**config.mk**
```make
export PLATFORM = ihp-sg13g2
export DESIGN_NAME = sdram_port_arbiter_flat
export DESIGN_NICKNAME = d
export VERILOG_FILES = /design/src/rtl/sdram_arb_pkg.sv /design/src/rtl/sdram_port_arbiter_if.sv /design/src/rtl/sdram_arb_pick.sv /design/src/rtl/sdram_port_arbiter.sv /design/src/flat_wrapper.sv
export SDC_FILE = /design/constraint.sdc
export NUM_CORES = 1
export LEC_CHECK = 0
export BUFFER_PORTS_ARGS = -buffer_cell sg13g2_buf_2
export CAP_MARGIN = 30
export CORE_MARGIN = 20
export CORE_UTILIZATION = 40
export CTS_CLUSTER_DIAMETER = 80
export DETAILED_ROUTE_END_ITERATION = 12
export PLACE_DENSITY = 0.71
export SLEW_MARGIN = 30
export SYNTH_ARGS = -nofsm -noshare
export SYNTH_HDL_FRONTEND = slang
export SYNTH_SLANG_ARGS = --single-unit
```
**constraint.sdc**
```tcl
create_clock -name clk -period 1.95 [get_ports clk]
set_clock_uncertainty 0.15 [all_clocks]
set_input_delay 0.0975 -clock clk [delete_from_list [all_inputs] [get_ports clk]]
set_output_delay 0.0975 -clock clk [all_outputs]
set_load 0.02 [all_outputs]
```
**src/rtl/sdram_arb_pkg.sv**
```systemverilog
// Shared types and constants for the SDRAM port arbiter.
// The pick policy is selected by SDRAM_ARB_FIXED_PRIO_EN (see sdram_arb_pick).
package sdram_arb_pkg;

  localparam int unsigned BEAT_W          = 5;
  localparam int unsigned DEF_BURST_LEN   = 32;
  localparam int unsigned DEF_ACK_TIMEOUT = 8191;

  typedef enum logic [1:0] {
    IDLE  = 2'd0,
    REQ   = 2'd1,
    BURST = 2'd2,
    DONE  = 2'd3
  } arb_state_e;

  // Port-index width for 2..4 requesters
  function automatic int unsigned idx_w(input int unsigned n);
    return (n > 2) ? 2 : 1;
  endfunction

endpackage

```
**src/rtl/sdram_port_arbiter_if.sv**
```systemverilog
// Requester-side bus of the SDRAM port arbiter: per-port request payload in,
// grant/beat qualifiers and shared read data out.
interface sdram_port_arbiter_if
  import sdram_arb_pkg::*;
#(
  parameter int unsigned NUM_PORTS = 3,
  parameter int unsigned ADDR_W    = 32,
  parameter int unsigned DATA_W    = 16
);

  logic [NUM_PORTS-1:0]        req;
  logic [NUM_PORTS-1:0]        rw;
  logic [NUM_PORTS*ADDR_W-1:0] addr;
  logic [NUM_PORTS*DATA_W-1:0] wdata;
  logic [NUM_PORTS-1:0]        gnt;
  logic [NUM_PORTS-1:0]        rvalid;
  logic [NUM_PORTS-1:0]        wready;
  logic [NUM_PORTS-1:0]        done;
  logic [DATA_W-1:0]           rdata;
  logic [BEAT_W-1:0]           beat;

  modport master (
    output req, rw, addr, wdata,
    input  gnt, rvalid, wready, done, rdata, beat
  );

  modport slave (
    input  req, rw, addr, wdata,
    output gnt, rvalid, wready, done, rdata, beat
  );

endinterface

```
**src/rtl/sdram_arb_pick.sv**
```systemverilog
// Combinational winner selection: round-robin from i_ptr by default,
// lowest-index fixed priority when SDRAM_ARB_FIXED_PRIO_EN is defined.
module sdram_arb_pick
  import sdram_arb_pkg::*;
#(
  parameter  int unsigned NUM_PORTS = 3,
  localparam int unsigned IDX_W     = idx_w(NUM_PORTS)
) (
  input  logic [NUM_PORTS-1:0] i_req,
  input  logic [IDX_W-1:0]     i_ptr,
  output logic [NUM_PORTS-1:0] o_win_c,
  output logic [IDX_W-1:0]     o_idx_c,
  output logic                 o_any_c
);

  logic             w_found;
  logic [IDX_W-1:0] w_cand;

  assign o_any_c = |i_req;

  // Scan candidates in priority order; first requester wins
  always_comb begin
    o_win_c = '0;
    o_idx_c = '0;
    w_found = 1'b0;
    w_cand  = '0;
    for (int unsigned off = 0; off < NUM_PORTS; off++) begin
`ifdef SDRAM_ARB_FIXED_PRIO_EN
      w_cand = IDX_W'(off);
`else
      w_cand = IDX_W'((32'(i_ptr) + off) % NUM_PORTS);
`endif
      if (!w_found && i_req[w_cand]) begin
        w_found         = 1'b1;
        o_win_c[w_cand] = 1'b1;
        o_idx_c         = w_cand;
      end
    end
  end

endmodule

```
**src/rtl/sdram_port_arbiter.sv**
```systemverilog
// Shares one SDRAM burst controller between NUM_PORTS requesters and routes beats.
// Define SDRAM_ARB_FIXED_PRIO_EN for fixed priority (port 0 highest); default is round-robin.
module sdram_port_arbiter
  import sdram_arb_pkg::*;
#(
  parameter int unsigned NUM_PORTS   = 3,
  parameter int unsigned BURST_LEN   = DEF_BURST_LEN,
  parameter int unsigned ADDR_W      = 32,
  parameter int unsigned DATA_W      = 16,
  parameter int unsigned ACK_TIMEOUT = DEF_ACK_TIMEOUT
) (
  input  logic                clk,
  input  logic                reset,
  sdram_port_arbiter_if.slave bus,
  input  logic [DATA_W-1:0]   i_mem_rdata,
  input  logic                i_mem_bursting,
  output logic                o_err,
  output logic                o_mem_ce,
  output logic                o_mem_rw_req,
  output logic                o_mem_rw,
  output logic [ADDR_W-1:0]   o_mem_addr,
  output logic [DATA_W-1:0]   o_mem_wdata
);

  localparam int unsigned IDX_W  = idx_w(NUM_PORTS);
  localparam int unsigned WAIT_W = $clog2(ACK_TIMEOUT + 1);
  localparam logic [BEAT_W-1:0] BEAT_MAX  = BEAT_W'(BURST_LEN - 1);
  localparam logic [WAIT_W-1:0] WAIT_LAST = WAIT_W'(ACK_TIMEOUT - 1);
  localparam logic [WAIT_W-1:0] WAIT_SAT  = WAIT_W'(ACK_TIMEOUT);
  localparam logic [IDX_W-1:0]  IDX_LAST  = IDX_W'(NUM_PORTS - 1);

  arb_state_e           r_state, w_state_nxt;
  logic [NUM_PORTS-1:0] r_gnt, w_gnt_nxt;
  logic [NUM_PORTS-1:0] r_done, w_done_nxt;
  logic [IDX_W-1:0]     r_idx, w_idx_nxt;
  logic [IDX_W-1:0]     r_rr, w_rr_nxt;
  logic [ADDR_W-1:0]    r_mem_addr, w_addr_nxt;
  logic                 r_mem_rw, w_rw_nxt;
  logic                 r_mem_ce, w_ce_nxt;
  logic                 r_mem_rw_req, w_rw_req_nxt;
  logic [BEAT_W-1:0]    r_beat, w_beat_nxt;
  logic [WAIT_W-1:0]    r_wait, w_wait_nxt;
  logic                 r_err, w_err_nxt;

  logic [NUM_PORTS-1:0] w_win;
  logic [IDX_W-1:0]     w_win_idx;
  logic                 w_any;
  logic                 w_beat_en;

  sdram_arb_pick #(.NUM_PORTS(NUM_PORTS)) u_pick (
    .i_req   (bus.req),
    .i_ptr   (r_rr),
    .o_win_c (w_win),
    .o_idx_c (w_win_idx),
    .o_any_c (w_any)
  );

  // A data beat is any controller bursting cycle while a grant is live
  assign w_beat_en = ((r_state == REQ) || (r_state == BURST)) && i_mem_bursting;

  assign bus.gnt    = r_gnt;
  assign bus.done   = r_done;
  assign bus.beat   = r_beat;
  assign bus.rdata  = i_mem_rdata;
  assign bus.rvalid = r_gnt & {NUM_PORTS{w_beat_en & ~r_mem_rw}};
  assign bus.wready = r_gnt & {NUM_PORTS{w_beat_en &  r_mem_rw}};

  assign o_err        = r_err;
  assign o_mem_ce     = r_mem_ce;
  assign o_mem_rw_req = r_mem_rw_req;
  assign o_mem_rw     = r_mem_rw;
  assign o_mem_addr   = r_mem_addr;
  assign o_mem_wdata  = (|r_gnt) ? bus.wdata[32'(r_idx) * DATA_W +: DATA_W] : '0;

  always_ff @(posedge clk) begin
    if (!reset) begin
      r_state      <= IDLE;
      r_gnt        <= '0;
      r_done       <= '0;
      r_idx        <= '0;
      r_rr         <= '0;
      r_mem_addr   <= '0;
      r_mem_rw     <= 1'b0;
      r_mem_ce     <= 1'b0;
      r_mem_rw_req <= 1'b0;
      r_beat       <= '0;
      r_wait       <= '0;
      r_err        <= 1'b0;
    end else begin
      r_state      <= w_state_nxt;
      r_gnt        <= w_gnt_nxt;
      r_done       <= w_done_nxt;
      r_idx        <= w_idx_nxt;
      r_rr         <= w_rr_nxt;
      r_mem_addr   <= w_addr_nxt;
      r_mem_rw     <= w_rw_nxt;
      r_mem_ce     <= w_ce_nxt;
      r_mem_rw_req <= w_rw_req_nxt;
      r_beat       <= w_beat_nxt;
      r_wait       <= w_wait_nxt;
      r_err        <= w_err_nxt;
    end
  end

  always_comb begin
    w_state_nxt  = r_state;
    w_gnt_nxt    = r_gnt;
    w_done_nxt   = '0;
    w_idx_nxt    = r_idx;
    w_rr_nxt     = r_rr;
    w_addr_nxt   = r_mem_addr;
    w_rw_nxt     = r_mem_rw;
    w_ce_nxt     = r_mem_ce;
    w_rw_req_nxt = r_mem_rw_req;
    w_beat_nxt   = r_beat;
    w_wait_nxt   = r_wait;
    w_err_nxt    = r_err;

    if (w_beat_en && (r_beat != BEAT_MAX)) begin
      w_beat_nxt = r_beat + BEAT_W'(1);
    end

    case (r_state)
      IDLE: begin
        w_beat_nxt = '0;
        w_wait_nxt = '0;
        if (w_any) begin
          w_state_nxt  = REQ;
          w_gnt_nxt    = w_win;
          w_idx_nxt    = w_win_idx;
          w_addr_nxt   = bus.addr[32'(w_win_idx) * ADDR_W +: ADDR_W];
          w_rw_nxt     = bus.rw[w_win_idx];
          w_ce_nxt     = 1'b1;
          w_rw_req_nxt = 1'b1;
        end
      end
      REQ: begin
        if (i_mem_bursting) begin
          w_state_nxt  = BURST;
          w_rw_req_nxt = 1'b0;
        end else begin
          // Timeout only flags; the request stays up until the controller answers
          if (r_wait == WAIT_LAST) w_err_nxt = 1'b1;
          if (r_wait != WAIT_SAT)  w_wait_nxt = r_wait + WAIT_W'(1);
        end
      end
      BURST: begin
        if (!i_mem_bursting) begin
          w_state_nxt = DONE;
          w_done_nxt  = r_gnt;
          w_gnt_nxt   = '0;
          w_ce_nxt    = 1'b0;
`ifndef SDRAM_ARB_FIXED_PRIO_EN
          w_rr_nxt    = (r_idx == IDX_LAST) ? '0 : r_idx + IDX_W'(1);
`endif
        end
      end
      DONE: begin
        w_state_nxt = IDLE;
      end
      default: begin
        w_state_nxt = IDLE;
      end
    endcase
  end

endmodule
```
**src/flat_wrapper.sv**
```systemverilog
// flat-port wrapper written by rule: the top's interface ports become plain ports
module sdram_port_arbiter_flat import sdram_arb_pkg::*;
#(
  parameter int unsigned NUM_PORTS   = 3,
  parameter int unsigned BURST_LEN   = DEF_BURST_LEN,
  parameter int unsigned ADDR_W      = 32,
  parameter int unsigned DATA_W      = 16,
  parameter int unsigned ACK_TIMEOUT = DEF_ACK_TIMEOUT
)
  (clk, reset, i_mem_rdata, i_mem_bursting, o_err, o_mem_ce, o_mem_rw_req, o_mem_rw, o_mem_addr, o_mem_wdata, bus_req, bus_rw, bus_addr, bus_wdata, bus_gnt, bus_rvalid, bus_wready, bus_done, bus_rdata, bus_beat);
  sdram_port_arbiter_if #(.NUM_PORTS(NUM_PORTS), .ADDR_W(ADDR_W), .DATA_W(DATA_W)) bus_i ();
  input  logic clk;
  input  logic reset;
  input  logic [DATA_W-1:0] i_mem_rdata;
  input  logic i_mem_bursting;
  output logic o_err;
  output logic o_mem_ce;
  output logic o_mem_rw_req;
  output logic o_mem_rw;
  output logic [ADDR_W-1:0] o_mem_addr;
  output logic [DATA_W-1:0] o_mem_wdata;
  input wire logic [$bits(bus_i.req)-1:0] bus_req;
  input wire logic [$bits(bus_i.rw)-1:0] bus_rw;
  input wire logic [$bits(bus_i.addr)-1:0] bus_addr;
  input wire logic [$bits(bus_i.wdata)-1:0] bus_wdata;
  output wire logic [$bits(bus_i.gnt)-1:0] bus_gnt;
  output wire logic [$bits(bus_i.rvalid)-1:0] bus_rvalid;
  output wire logic [$bits(bus_i.wready)-1:0] bus_wready;
  output wire logic [$bits(bus_i.done)-1:0] bus_done;
  output wire logic [$bits(bus_i.rdata)-1:0] bus_rdata;
  output wire logic [$bits(bus_i.beat)-1:0] bus_beat;
  assign bus_i.req = bus_req;
  assign bus_i.rw = bus_rw;
  assign bus_i.addr = bus_addr;
  assign bus_i.wdata = bus_wdata;
  assign bus_gnt = bus_i.gnt;
  assign bus_rvalid = bus_i.rvalid;
  assign bus_wready = bus_i.wready;
  assign bus_done = bus_i.done;
  assign bus_rdata = bus_i.rdata;
  assign bus_beat = bus_i.beat;
  sdram_port_arbiter #(.NUM_PORTS(NUM_PORTS), .BURST_LEN(BURST_LEN), .ADDR_W(ADDR_W), .DATA_W(DATA_W), .ACK_TIMEOUT(ACK_TIMEOUT)) u_core (.clk(clk), .reset(reset), .bus(bus_i), .i_mem_rdata(i_mem_rdata), .i_mem_bursting(i_mem_bursting), .o_err(o_err), .o_mem_ce(o_mem_ce), .o_mem_rw_req(o_mem_rw_req), .o_mem_rw(o_mem_rw), .o_mem_addr(o_mem_addr), .o_mem_wdata(o_mem_wdata));
endmodule
```
==> impl_metrics.py, run 1 <==
metrics = {
    "status": {
        "outcome": "complete, but fails checks",
        "violations": "fanout limit",
    },
    "worst_setup_path": {
        "worstRegToRegCells": 8,
        "worstSetupPathDepth": 8,
        "critPathKind": "reg -> reg",
        "worst_path_dominant_cell_family": "buffers and inverters",
        "crit_buf_inv": 3,
        "worst_setup_path_start_kind": "register",
        "worst_ep_arrival_time_ps": 1860,
        "crit_path_cell_trace": "nand2b_1 -> a21oi_1 -> o21ai_1 -> buf_4 -> buf_2 -> mux2_1 -> a21o_1 -> dlygate4sd3_1",
        "max_stage_delay_ps": 370,
        "worst_path_maximum_fanout": 7,
        "worst-endpoint-required_ps": 1970,
        "endpoint_type_of_the_worst_setup_path": "register",
        "cpMaxStageDelayCell": "dlygate4sd3_1",
    },
    "timing": {
        "setup_tns_ps": 0,
        "number_of_max_fanout_violations_in_the_final_report": 1,
        "report.final.slew_viol_count": 0,
        "worst_slew_margin_rel_pct": 82.4,
        "max_slew.worst_pin.slew_ps": 441,
        "setup_repair_after_global_routing_missed_its_margin": "false",
        "timing.final.ws_setup_ps": 110,
        "final_layout_worst_hold_slack_ps": 20.9,
        "timing.final.crit_period_ps": 1840,
        "max_clock_freq_ghz": 0.543,
        "report.final.setup_viol": 0,
        "hold_violations": 0,
        "period_share_pct": 94.4,
    },
    "drt": {
        "remaining_drc_errors": 0,
        "number_of_nets_still_failing_antenna_checks_after_routing": 0,
        "drt_wl_total_mm": 23.2,
        "drt-vias-per-instance": 5.50,
        "initialDrtViolationCount": 358,
        "post_drt_wl_per_cell_microns": 26.3,
        "via_count": 4849,
        "drt_pass1_iterations": 4,
    },
    "place": {
        "hpwlAfterDp_mm": 18.5,
        "port_buffers": 221,
        "place_congestion": 0.631,
        "placement_cell_area_sq_um": 10200,
        "place_worst_setup_slack_ps": 424,
    },
    "power": {
        "internal_power_w": 0.00364,
        "p_clk_share_pct": 38.1,
        "netSwitchingFraction_pct": 20.7,
        "areal_power_density_over_the_cells_nw_per_um2": 379,
        "power.total_w": 0.00460,
        "power_frac_comb_pct": 18.1,
        "ir_drop_uv": 6670,
        "power.net_switching_w": 0.000951,
        "seq_power_share_pct": 43.8,
        "leakage_nw": 528,
    },
    "grt": {
        "globalRouteTotalUtil_pct": 9.71,
        "globalRouteOverflowTotal": 0,
        "grt_pass1_vias": 4997,
        "grt_first_pass_wirelength_mm": 34.9,
        "pin_count_of_the_biggest_net_entering_global_routing": 17,
        "grt_antenna_before_repair": 0,
    },
    "synth": {
        "synth_top_area_share_pct": 41.5,
        "synth_top_area_cell": "dfrbpq_1",
        "syn_inst": 498,
        "ys_seq_elements": 66,
        "netlist_area_sq_um": 7790,
        "ys_top_cells_by_area": "dfrbpq_1 (41%), mux2_1 (12%), nand3_1 (9.0%)",
        "synth_most_common_cell": "nand3_1",
        "synth_sequential_area_ratio_pct": 41.5,
        "synthDistinctLibCells": 31,
        "synthesis.area_per_instance_sq_um": 15.6,
        "yosys_warnings": 1,
        "ys_top_cells_by_count": "nand3_1 (77), dfrbpq_1 (66), mux2_1 (51)",
        "synth-main-ff-cell": "dfrbpq_1",
    },
    "clock_network": {
        "worst_skew_pair.late_latency_ps": 290,
        "cts-buffers-inserted": 17,
        "clk_pin_slew_worst_paths_ps": 30,
        "cts-root-buf": "buf_8",
        "cts_htree_levels": 4,
        "clock_tree_from_tritoncts": "built",
        "clock_tree.buffer_depth": 2,
        "cts_sinks": 66,
    },
    "final_layout": {
        "filler_cell_count": 940,
        "multi_input_comb_area_sq_um": 3940,
        "final_layout_size_suffix_gt1_share_pct": 28.3,
        "antennaDiodeCount": 0,
        "final-seq-area_sq_um": 3230,
        "layout-area-overhead-vs-synth_pct": 55.5,
        "final_nets": 1039,
        "finalInstanceArea_sq_um": 12100,
    },
    "die": {
        "fp.dieH_microns": 180,
        "width_of_the_chip_microns": 180,
        "well_tap_count": 0,
        "io_pins": 254,
        "core.rowCount": 36,
        "core_area_sq_um": 18900,
        "fp.dieArea_sq_um": 32200,
        "start_util_pct": 41.1,
    },
    "min_path": {
        "hold_path.class": "in -> reg",
        "timing.hold.worst_path_depth": 5,
    },
    "job": {
        "maxCapViolCount": 0,
    },
}
## routing by layer
| layer | vias up | track usage [%] | wire, microns |
|---|---|---|---|
| Metal1 | 2493 | - | - |
| Metal2 | 2227 | 25.4 | 12500 |
| Metal3 | 129 | 14.6 | 10100 |
| Metal4 | 0 | 0.128 | 646 |
| Metal5 | - | 0 | 0 |
## path summary, 6_finish.rpt
path	endpoint	startpoint	slack (ps)
worst min-delay path	u_core.bus.gnt[0]	bus_req[1]	20
worst max register to register	u_core.o_mem_addr[10]	u_core.r_rr[1]	110
worst max-delay path	u_core.o_mem_addr[10]	u_core.r_rr[1]	110
worst min register to register	u_core.r_wait[12]	u_core.r_wait[12]	150
## per-stage QoR
stage          util (%)  cells
2_1_floorplan         -    563
3_3_place_gp       53.6    781
3_5_place_dp       53.6    781
4_1_cts            63.9    880
5_1_grt            64.0    882
6_report           64.0    882
## repair_timing
action                                  in CTS  in global routing
hold endpoints to repair                    36                  0
gates resized for setup                      0                  2
hold buffers                                68                  0
endpoints found under the setup margin       0                 30
setup buffers                                0                  2
## power groups by stage
| stage | Sequential (W) | Clock (W) | Combinational [W] |
|---|---|---|---|
| detailed placement | 0.00203 | 0 | 0.000684 |
| floorplan | 0.00206 | 0 | 0.000383 |
| global placement | 0.00203 | 0 | 0.000672 |
| global route | 0.00202 | 0.00183 | 0.000894 |
| CTS | 0.00201 | 0.00178 | 0.000821 |
| finish | 0.00201 | 0.00175 | 0.000832 |
## cell type report
class / instances / share of cell area, %
repair buffers: 349 / 29.6
tie cells: 66 / 3.95
clock inverters: 14 / 0.629
clock buffers: 17 / 6.19
flip-flops and latches: 66 / 26.7
inverters: 10 / 0.449
multi-input cells: 360 / 32.5
## worst reg2reg max path: cells and delay by family, from the launching register on
kind | cells | stage delay (ps)
buf+inv | 3 | 690
compound gates | 3 | 360
flops | 1 | 230
mux | 1 | 200
simple gates | 1 | 100
## state kept, by name, summed over array words and instances, names as in the netlist
| register | count |
|---|---|
| u_core.o_mem_addr | 32 |
| u_core.r_wait | 13 |
| u_core.bus.beat | 5 |
| u_core.bus.done | 3 |
| u_core.bus.gnt | 3 |
| u_core.r_idx | 2 |
| u_core.r_rr | 2 |
| u_core.r_state | 2 |
| u_core.o_err | 1 |
| u_core.o_mem_ce | 1 |
| u_core.o_mem_rw | 1 |
| u_core.o_mem_rw_req | 1 |
## cell families (layout without fill, tap and decap cells)
group                  count (synthesis)  in the layout  share of synthesized area [%]
AO/OA/AOI/OAI                        116            116                           15.8
flip-flops                            66             66                           41.5
other                                  1             66                         0.0931
AND/OR/NAND/NOR                      183            183                           21.1
multiplexers                          51             51                           11.9
XOR/XNOR                              10             10                           1.86
buffers and inverters                 71            390                           7.85
## cells in the final DEF (no fill, tap or decap), drive strengths merged
| master | instances |
|---|---|
| or4 | 1 |
| nor2b | 6 |
| and2 | 11 |
| buf | 298 |
| a21oi | 17 |
| o21ai | 45 |
| nor3 | 12 |
| a221oi | 1 |
| inv | 24 |
| nand2 | 8 |
| nand3 | 77 |
| mux2 | 51 |
| and3 | 6 |
| dfrbpq | 66 |
| xor2 | 3 |
| dlygate4sd3 | 68 |
| a22oi | 18 |
| tiehi | 66 |
| nand3b | 2 |
| xnor2 | 7 |
| nor2 | 40 |
| a21o | 35 |
| nand2b | 8 |
| or2 | 5 |
| nand4 | 3 |
| nor4 | 4 |
No activity file was read; power rests on OpenSTA's default activity.
==> run 2, diff against run 1 <==
--- a/config.mk
+++ b/config.mk
@@ -12,7 +12,9 @@
 export CTS_CLUSTER_DIAMETER = 80
 export DETAILED_ROUTE_END_ITERATION = 12
 export PLACE_DENSITY = 0.71
+export RECOVER_POWER = 100
 export SLEW_MARGIN = 30
 export SYNTH_ARGS = -nofsm -noshare
 export SYNTH_HDL_FRONTEND = slang
+export SYNTH_HIERARCHICAL = 1
 export SYNTH_SLANG_ARGS = --single-unit
==> run 2 against run 1 <==
Compared with the run above: maximum frequency is 1.4% lower; the flow finishes with violations (hold timing, fanout limit); sequential share of layout area rose by 0.32 points; non-clock buffer count rose by 25; design area decreased by 1.1%; utilization increased by 1.8 points.
==> impl_metrics.py, run 2 <==
metrics = {
    "min_path": {
        "hold_path.class": "in -> reg",
        "holdPathEnd": "u_core/o_mem_addr[20]",
        "worst_hold_launch": "bus_addr[52]",
        "timing.hold.worst_path_depth": 4,
    },
    "synth": {
        "synth_sequential_area_ratio_pct": 42.5,
        "dominant_combinational_cell_family_by_area_after_synthesis": "simple AND/OR/NAND/NOR gates",
        "ys_top_cells_by_count": "dfrbpq_1 (66), nor2_1 (61), mux2_1 (51)",
        "netlist_area_sq_um": 7620,
        "post_synth_and_or_nand_nor_area_fraction_pct": 21.9,
        "synth_compound_gate_area_share_pct": 14.9,
        "ys_seq_elements": 66,
        "yosys_warnings": 5,
        "synth_top_area_share_pct": 42.5,
        "yosys-mux-area-fraction_pct": 12.2,
        "ys_top_cells_by_area": "dfrbpq_1 (42%), mux2_1 (12%), a221oi_1 (7.2%)",
        "syn_inst": 476,
        "synth_most_common_cell": "dfrbpq_1",
        "synthDistinctLibCells": 33,
        "synth-main-ff-cell": "dfrbpq_1",
        "synthesis.area_per_instance_sq_um": 16.0,
        "synth_top_area_cell": "dfrbpq_1",
        "xor_xnor_cell_area_share_of_the_yosys_netlist_pct": 0.572,
    },
    "drt": {
        "drt_pass1_iterations": 4,
        "post_drt_wl_per_cell_microns": 29.8,
        "initialDrtViolationCount": 449,
        "number_of_nets_still_failing_antenna_checks_after_routing": 0,
        "remaining_drc_errors": 0,
        "drt_wl_total_mm": 26.6,
        "drt-vias-per-instance": 5.86,
        "via_count": 5226,
    },
    "final_layout": {
        "layout.cells.most_common_list": "buf_2 (179), dlygate4sd3_1 (99), buf_1 (95)",
        "most_common_library_cell_in_the_layout_ignoring_fill_and_taps": "buf_2",
        "antennaDiodeCount": 0,
        "stdcell_count": 892,
        "final_nets": 1049,
        "finalInstanceArea_sq_um": 12000,
        "final_layout_size_suffix_gt1_share_pct": 22.6,
        "layout-area-overhead-vs-synth_pct": 57.3,
        "fin_util_pct": 65.7,
        "largest_reg_flops": 32,
    },
    "place": {
        "dp_cells": 758,
        "port_buffers": 221,
        "placement_cell_area_sq_um": 9970,
        "hpwlAfterDp_mm": 17.6,
        "place_congestion": 0.636,
    },
    "timing": {
        "report.final.setup_viol": 0,
        "max_clock_freq_ghz": 0.536,
        "number_of_max_fanout_violations_in_the_final_report": 1,
        "period_share_pct": 95.7,
        "max_slew.worst_pin.slew_ps": 523,
        "worst_slew_margin_rel_pct": 79.1,
        "final_layout_worst_hold_slack_ps": -31.9,
        "report.final.slew_viol_count": 0,
        "timing.final.crit_period_ps": 1870,
        "hold_violations": 1,
    },
    "clock_network": {
        "cts_sinks": 66,
        "clock_tree.buffer_depth": 2,
        "clock_tree_from_tritoncts": "built",
        "clk_pin_slew_worst_paths_ps": 30,
        "cts_htree_levels": 4,
        "worst_skew_pair.late_latency_ps": 330,
        "cts-buffers-inserted": 17,
        "cts-root-buf": "buf_4",
    },
    "worst_setup_path": {
        "crit-reg2reg-launch": "u_core/r_rr[1]",
        "rr_endpoint": "u_core/o_mem_addr[19]",
        "worst-endpoint-required_ps": 2010,
        "worstRegToRegCells": 8,
        "critPathKind": "reg -> reg",
        "worst-r2r-setup-slack_ps": 80,
        "worst_setup_path_start_kind": "register",
        "worst_path_maximum_fanout": 7,
        "endpoint_type_of_the_worst_setup_path": "register",
        "worst_ep_arrival_time_ps": 1930,
    },
    "power": {
        "power.total_w": 0.00386,
        "leakage_nw": 486,
        "ir_drop_uv": 8450,
        "areal_power_density_over_the_cells_nw_per_um2": 322,
    },
    "grt": {
        "grt_first_pass_wirelength_mm": 39.1,
        "globalRouteTotalUtil_pct": 11.2,
        "pin_count_of_the_biggest_net_entering_global_routing": 17,
        "grt_pass1_vias": 5296,
        "grt_antenna_before_repair": 0,
        "globalRouteOverflowTotal": 0,
    },
    "die": {
        "well_tap_count": 0,
        "fp.dieH_microns": 178,
        "io_pins": 254,
        "fp.dieArea_sq_um": 31700,
        "start_util_pct": 41.8,
        "width_of_the_chip_microns": 178,
        "core_area_sq_um": 18200,
        "core.rowCount": 35,
    },
    "job": {
        "maxCapViolCount": 0,
    },
    "status": {
        "outcome": "complete, but fails checks",
        "violations": "hold timing, fanout limit",
    },
}
## run 2: what timing repair did
item / CTS / global route
setup buffers: 0 / 5
gates resized for setup: 0 / 5
hold buffers: 100 / 0
setup endpoints to repair: 0 / 6
endpoints found under the hold margin: 51 / 0
## run 2: where the power goes
part,internal [W],switching [W]
Combinational,0.000394,0.000412
Clock,0.000639,0.000412
Sequential,0.00196,0.0000432
Total,0.00299,0.000867
## run 2: worst max-delay path by stage
| stage | endpoint | start | cells after the start |
|---|---|---|---|
| after global routing | u_core/o_mem_addr[24] | u_core/r_rr[1] | 8 |
| final | u_core/o_mem_addr[19] | u_core/r_rr[1] | 8 |
| after floorplan | u_core/o_mem_addr[16] | u_core/r_rr[1] | 7 |
| after CTS | u_core/o_mem_addr[20] | u_core/r_rr[1] | 9 |
| after global placement | u_core/o_mem_addr[4] | u_core/r_rr[1] | 8 |
| after detailed placement | u_core/o_mem_addr[5] | u_core/r_rr[1] | 8 |
## run 2: cell type report
cell class / count / area, sq um
Tie cell: 66 / 479
Clock inverter: 14 / 76.2
Fill cell: 908 / 6250
Timing Repair Buffer: 374 / 3940
Clock buffer: 17 / 392
Inverter: 19 / 103
Sequential cell: 66 / 3240
Multi-Input combinational cell: 336 / 3750
## run 2: layer usage
metal	routed length, microns	global-route usage [%]	up-vias
Metal3	11300	16.5	275
Metal5	18	0	-
Metal1	-	-	2530
Metal2	13000	27.9	2415
Metal4	2230	2.03	6
## run 2: kinds of logic after synthesis
family                 after synthesis
AND/OR/NAND/NOR                    186
AO/OA/AOI/OAI                       96
buffers and inverters               73
flip-flops                          66
multiplexers                        51
XOR/XNOR                             3
other                                1
## run 2: metrics by stage
stage               setup WS [ps]  TNS [ps]  hold slack [ps]
floorplan                     519         0              111
detailed placement            246         0             45.1
global placement              369         0             45.1
CTS                          26.0         0             45.1
finish                       84.5         0            -31.9
global route                -3.50     -3.50             24.6
## run 2: critical path, cell delays in order, from the launching register on
cell           delay (ps)
dfrbpq_2              220
a21o_1                130
a221oi_1              150
buf_4                 150
buf_1                 160
mux2_1                200
a221oi_1              140
dlygate4sd3_1         410
nor3_1                 40
==> run 3, diff against run 2 <==
--- a/config.mk
+++ b/config.mk
@@ -5,13 +5,12 @@
 export SDC_FILE = /design/constraint.sdc
 export NUM_CORES = 1
 export LEC_CHECK = 0
-export BUFFER_PORTS_ARGS = -buffer_cell sg13g2_buf_2
 export CAP_MARGIN = 30
 export CORE_MARGIN = 20
 export CORE_UTILIZATION = 40
 export CTS_CLUSTER_DIAMETER = 80
 export DETAILED_ROUTE_END_ITERATION = 12
-export PLACE_DENSITY = 0.71
+export DONT_BUFFER_PORTS = 1
 export RECOVER_POWER = 100
 export SLEW_MARGIN = 30
 export SYNTH_ARGS = -nofsm -noshare
==> run 3 against run 2 <==
Compared with the run above: the run ends with fanout limit unresolved; hold slack improved by 74 ps; clock power is essentially flat; critical endpoint is now u_core/o_mem_addr[2]; critical path depth unchanged; register-to-register slack worse by 20 ps.
==> impl_metrics.py, run 3 (synthesis gave the netlist of run 2 again) <==
metrics = {
    "final_layout": {
        "largest_reg_flops": 32,
        "final-seq-area_sq_um": 3240,
        "final_nets": 840,
        "final_layout_size_suffix_gt1_share_pct": 3.81,
        "finalInstanceArea_sq_um": 10200,
        "multi_input_comb_area_sq_um": 3740,
        "layout-area-overhead-vs-synth_pct": 34.2,
        "most_common_library_cell_in_the_layout_ignoring_fill_and_taps": "dlygate4sd3_1",
        "antennaDiodeCount": 0,
        "layout.cells.most_common_list": "dlygate4sd3_1 (107), tiehi (66), dfrbpq_1 (65)",
        "filler_cell_count": 955,
    },
    "timing": {
        "report.final.slew_viol_count": 0,
        "timing.final.ws_setup_ps": 59.6,
        "period_share_pct": 96.9,
        "timing.final.crit_period_ps": 1890,
        "report.final.setup_viol": 0,
        "final_layout_worst_hold_slack_ps": 41.8,
        "max_slew.worst_pin.slew_ps": 551,
        "number_of_max_fanout_violations_in_the_final_report": 1,
        "hold_violations": 0,
        "setup_tns_ps": 0,
        "max_clock_freq_ghz": 0.529,
        "worst_slew_margin_rel_pct": 78.0,
    },
    "die": {
        "fp.dieH_microns": 178,
        "core.rowCount": 35,
        "start_util_pct": 41.8,
        "fp.dieArea_sq_um": 31700,
        "well_tap_count": 0,
        "core_area_sq_um": 18200,
        "io_pins": 254,
        "width_of_the_chip_microns": 178,
    },
    "clock_network": {
        "clock_tree_from_tritoncts": "built",
        "clk_pin_slew_worst_paths_ps": 30,
        "cts_sinks": 66,
        "cts_htree_levels": 4,
        "clock_tree.buffer_depth": 2,
        "worst_skew_pair.late_latency_ps": 330,
        "cts-buffers-inserted": 17,
        "cts-root-buf": "buf_4",
    },
    "worst_setup_path": {
        "worstRegToRegCells": 8,
        "worst-endpoint-required_ps": 2010,
        "crit-reg2reg-launch": "u_core/r_rr[1]",
        "worst_ep_arrival_time_ps": 1950,
        "worst_path_maximum_fanout": 8,
        "endpoint_type_of_the_worst_setup_path": "register",
        "critPathKind": "reg -> reg",
        "worst-r2r-setup-slack_ps": 60,
        "worst_setup_path_start_kind": "register",
        "rr_endpoint": "u_core/o_mem_addr[2]",
    },
    "place": {
        "port_buffers": 0,
        "placement_cell_area_sq_um": 7980,
        "place_congestion": 0.653,
        "hpwlAfterDp_mm": 15.6,
        "place_worst_setup_slack_ps": 141,
    },
    "power": {
        "power.total_w": 0.00370,
        "ir_drop_uv": 6770,
        "areal_power_density_over_the_cells_nw_per_um2": 362,
        "leakage_nw": 577,
    },
    "grt": {
        "globalRouteTotalUtil_pct": 9.71,
        "grt_antenna_before_repair": 0,
        "globalRouteOverflowTotal": 0,
        "pin_count_of_the_biggest_net_entering_global_routing": 17,
        "grt_pass1_vias": 4334,
        "grt_first_pass_wirelength_mm": 33.8,
    },
    "drt": {
        "number_of_nets_still_failing_antenna_checks_after_routing": 0,
        "via_count": 4471,
        "drt-vias-per-instance": 6.55,
        "remaining_drc_errors": 0,
        "post_drt_wl_per_cell_microns": 33.7,
        "initialDrtViolationCount": 351,
        "drt_pass1_iterations": 4,
        "drt_wl_total_mm": 23.0,
    },
    "min_path": {
        "timing.hold.worst_path_depth": 5,
        "holdPathEnd": "u_core/r_idx[0]",
        "worst_hold_launch": "bus_req[0]",
        "hold_path.class": "in -> reg",
    },
    "status": {
        "outcome": "complete, but fails checks",
        "violations": "fanout limit",
    },
    "job": {
        "maxCapViolCount": 0,
    },
}
run 3: worst max-delay path, stage by stage, from the launching register on:
cell and delay, ps:
dfrbpq_2 220, a21o_1 130, a221oi_1 140, buf_4 150, buf_4 140, mux2_1 190, dlygate4sd3_1 400, a221oi_1 180
nor3_1 70
run 3: final cells by class:
| type | instances | share of cell area (%) |
|---|---|---|
| sequential | 66 | 31.7 |
| tie | 66 | 4.69 |
| clock inverter | 14 | 0.746 |
| inverter | 19 | 1.03 |
| clock buffer | 17 | 3.84 |
| timing repair buffer | 165 | 21.4 |
| multi-input combinational | 336 | 36.6 |
run 3: worst max-delay path by stage:
stage                   start               endpoint  depth (start not counted)
6_report       u_core/r_rr[1]   u_core/o_mem_addr[2]                          8
2_1_floorplan  u_core/r_rr[1]  u_core/o_mem_addr[16]                          7
3_3_place_gp   u_core/r_rr[1]   u_core/o_mem_addr[4]                          8
3_5_place_dp   u_core/r_rr[1]   u_core/o_mem_addr[6]                          8
5_1_grt        u_core/r_rr[1]   u_core/o_mem_addr[2]                          8
4_1_cts        u_core/r_rr[1]  u_core/o_mem_addr[21]                          8
run 3: where the power goes:
part / switching, W / internal [W]
registers: 0.000120 / 0.00196
clock network: 0.000409 / 0.000639
logic: 0.000282 / 0.000286
run 3: timing repair:
item / CTS / global route
hold buffers: 107 / 0
setup endpoints to repair: 0 / 20
setup buffers: 0 / 4
gates resized for setup: 0 / 5
hold endpoints to repair: 60 / 0
run 3: metal layers:
layer | part of all wire (%) | vias up | global-route usage, % | wire length [microns]
Metal1 | - | 2106 | - | -
Metal2 | 51 | 2103 | 25.4 | 11700
Metal3 | 42 | 254 | 14.0 | 9670
Metal4 | 7.1 | 8 | 0.821 | 1640
Metal5 | 0.23 | - | 0.0562 | 52
run 3: through the flow:
step	util, %	std cells
after CTS	55.9	677
after global placement	43.8	539
after floorplan	-	541
after global routing	56.1	683
final	56.1	683
after detailed placement	43.8	539
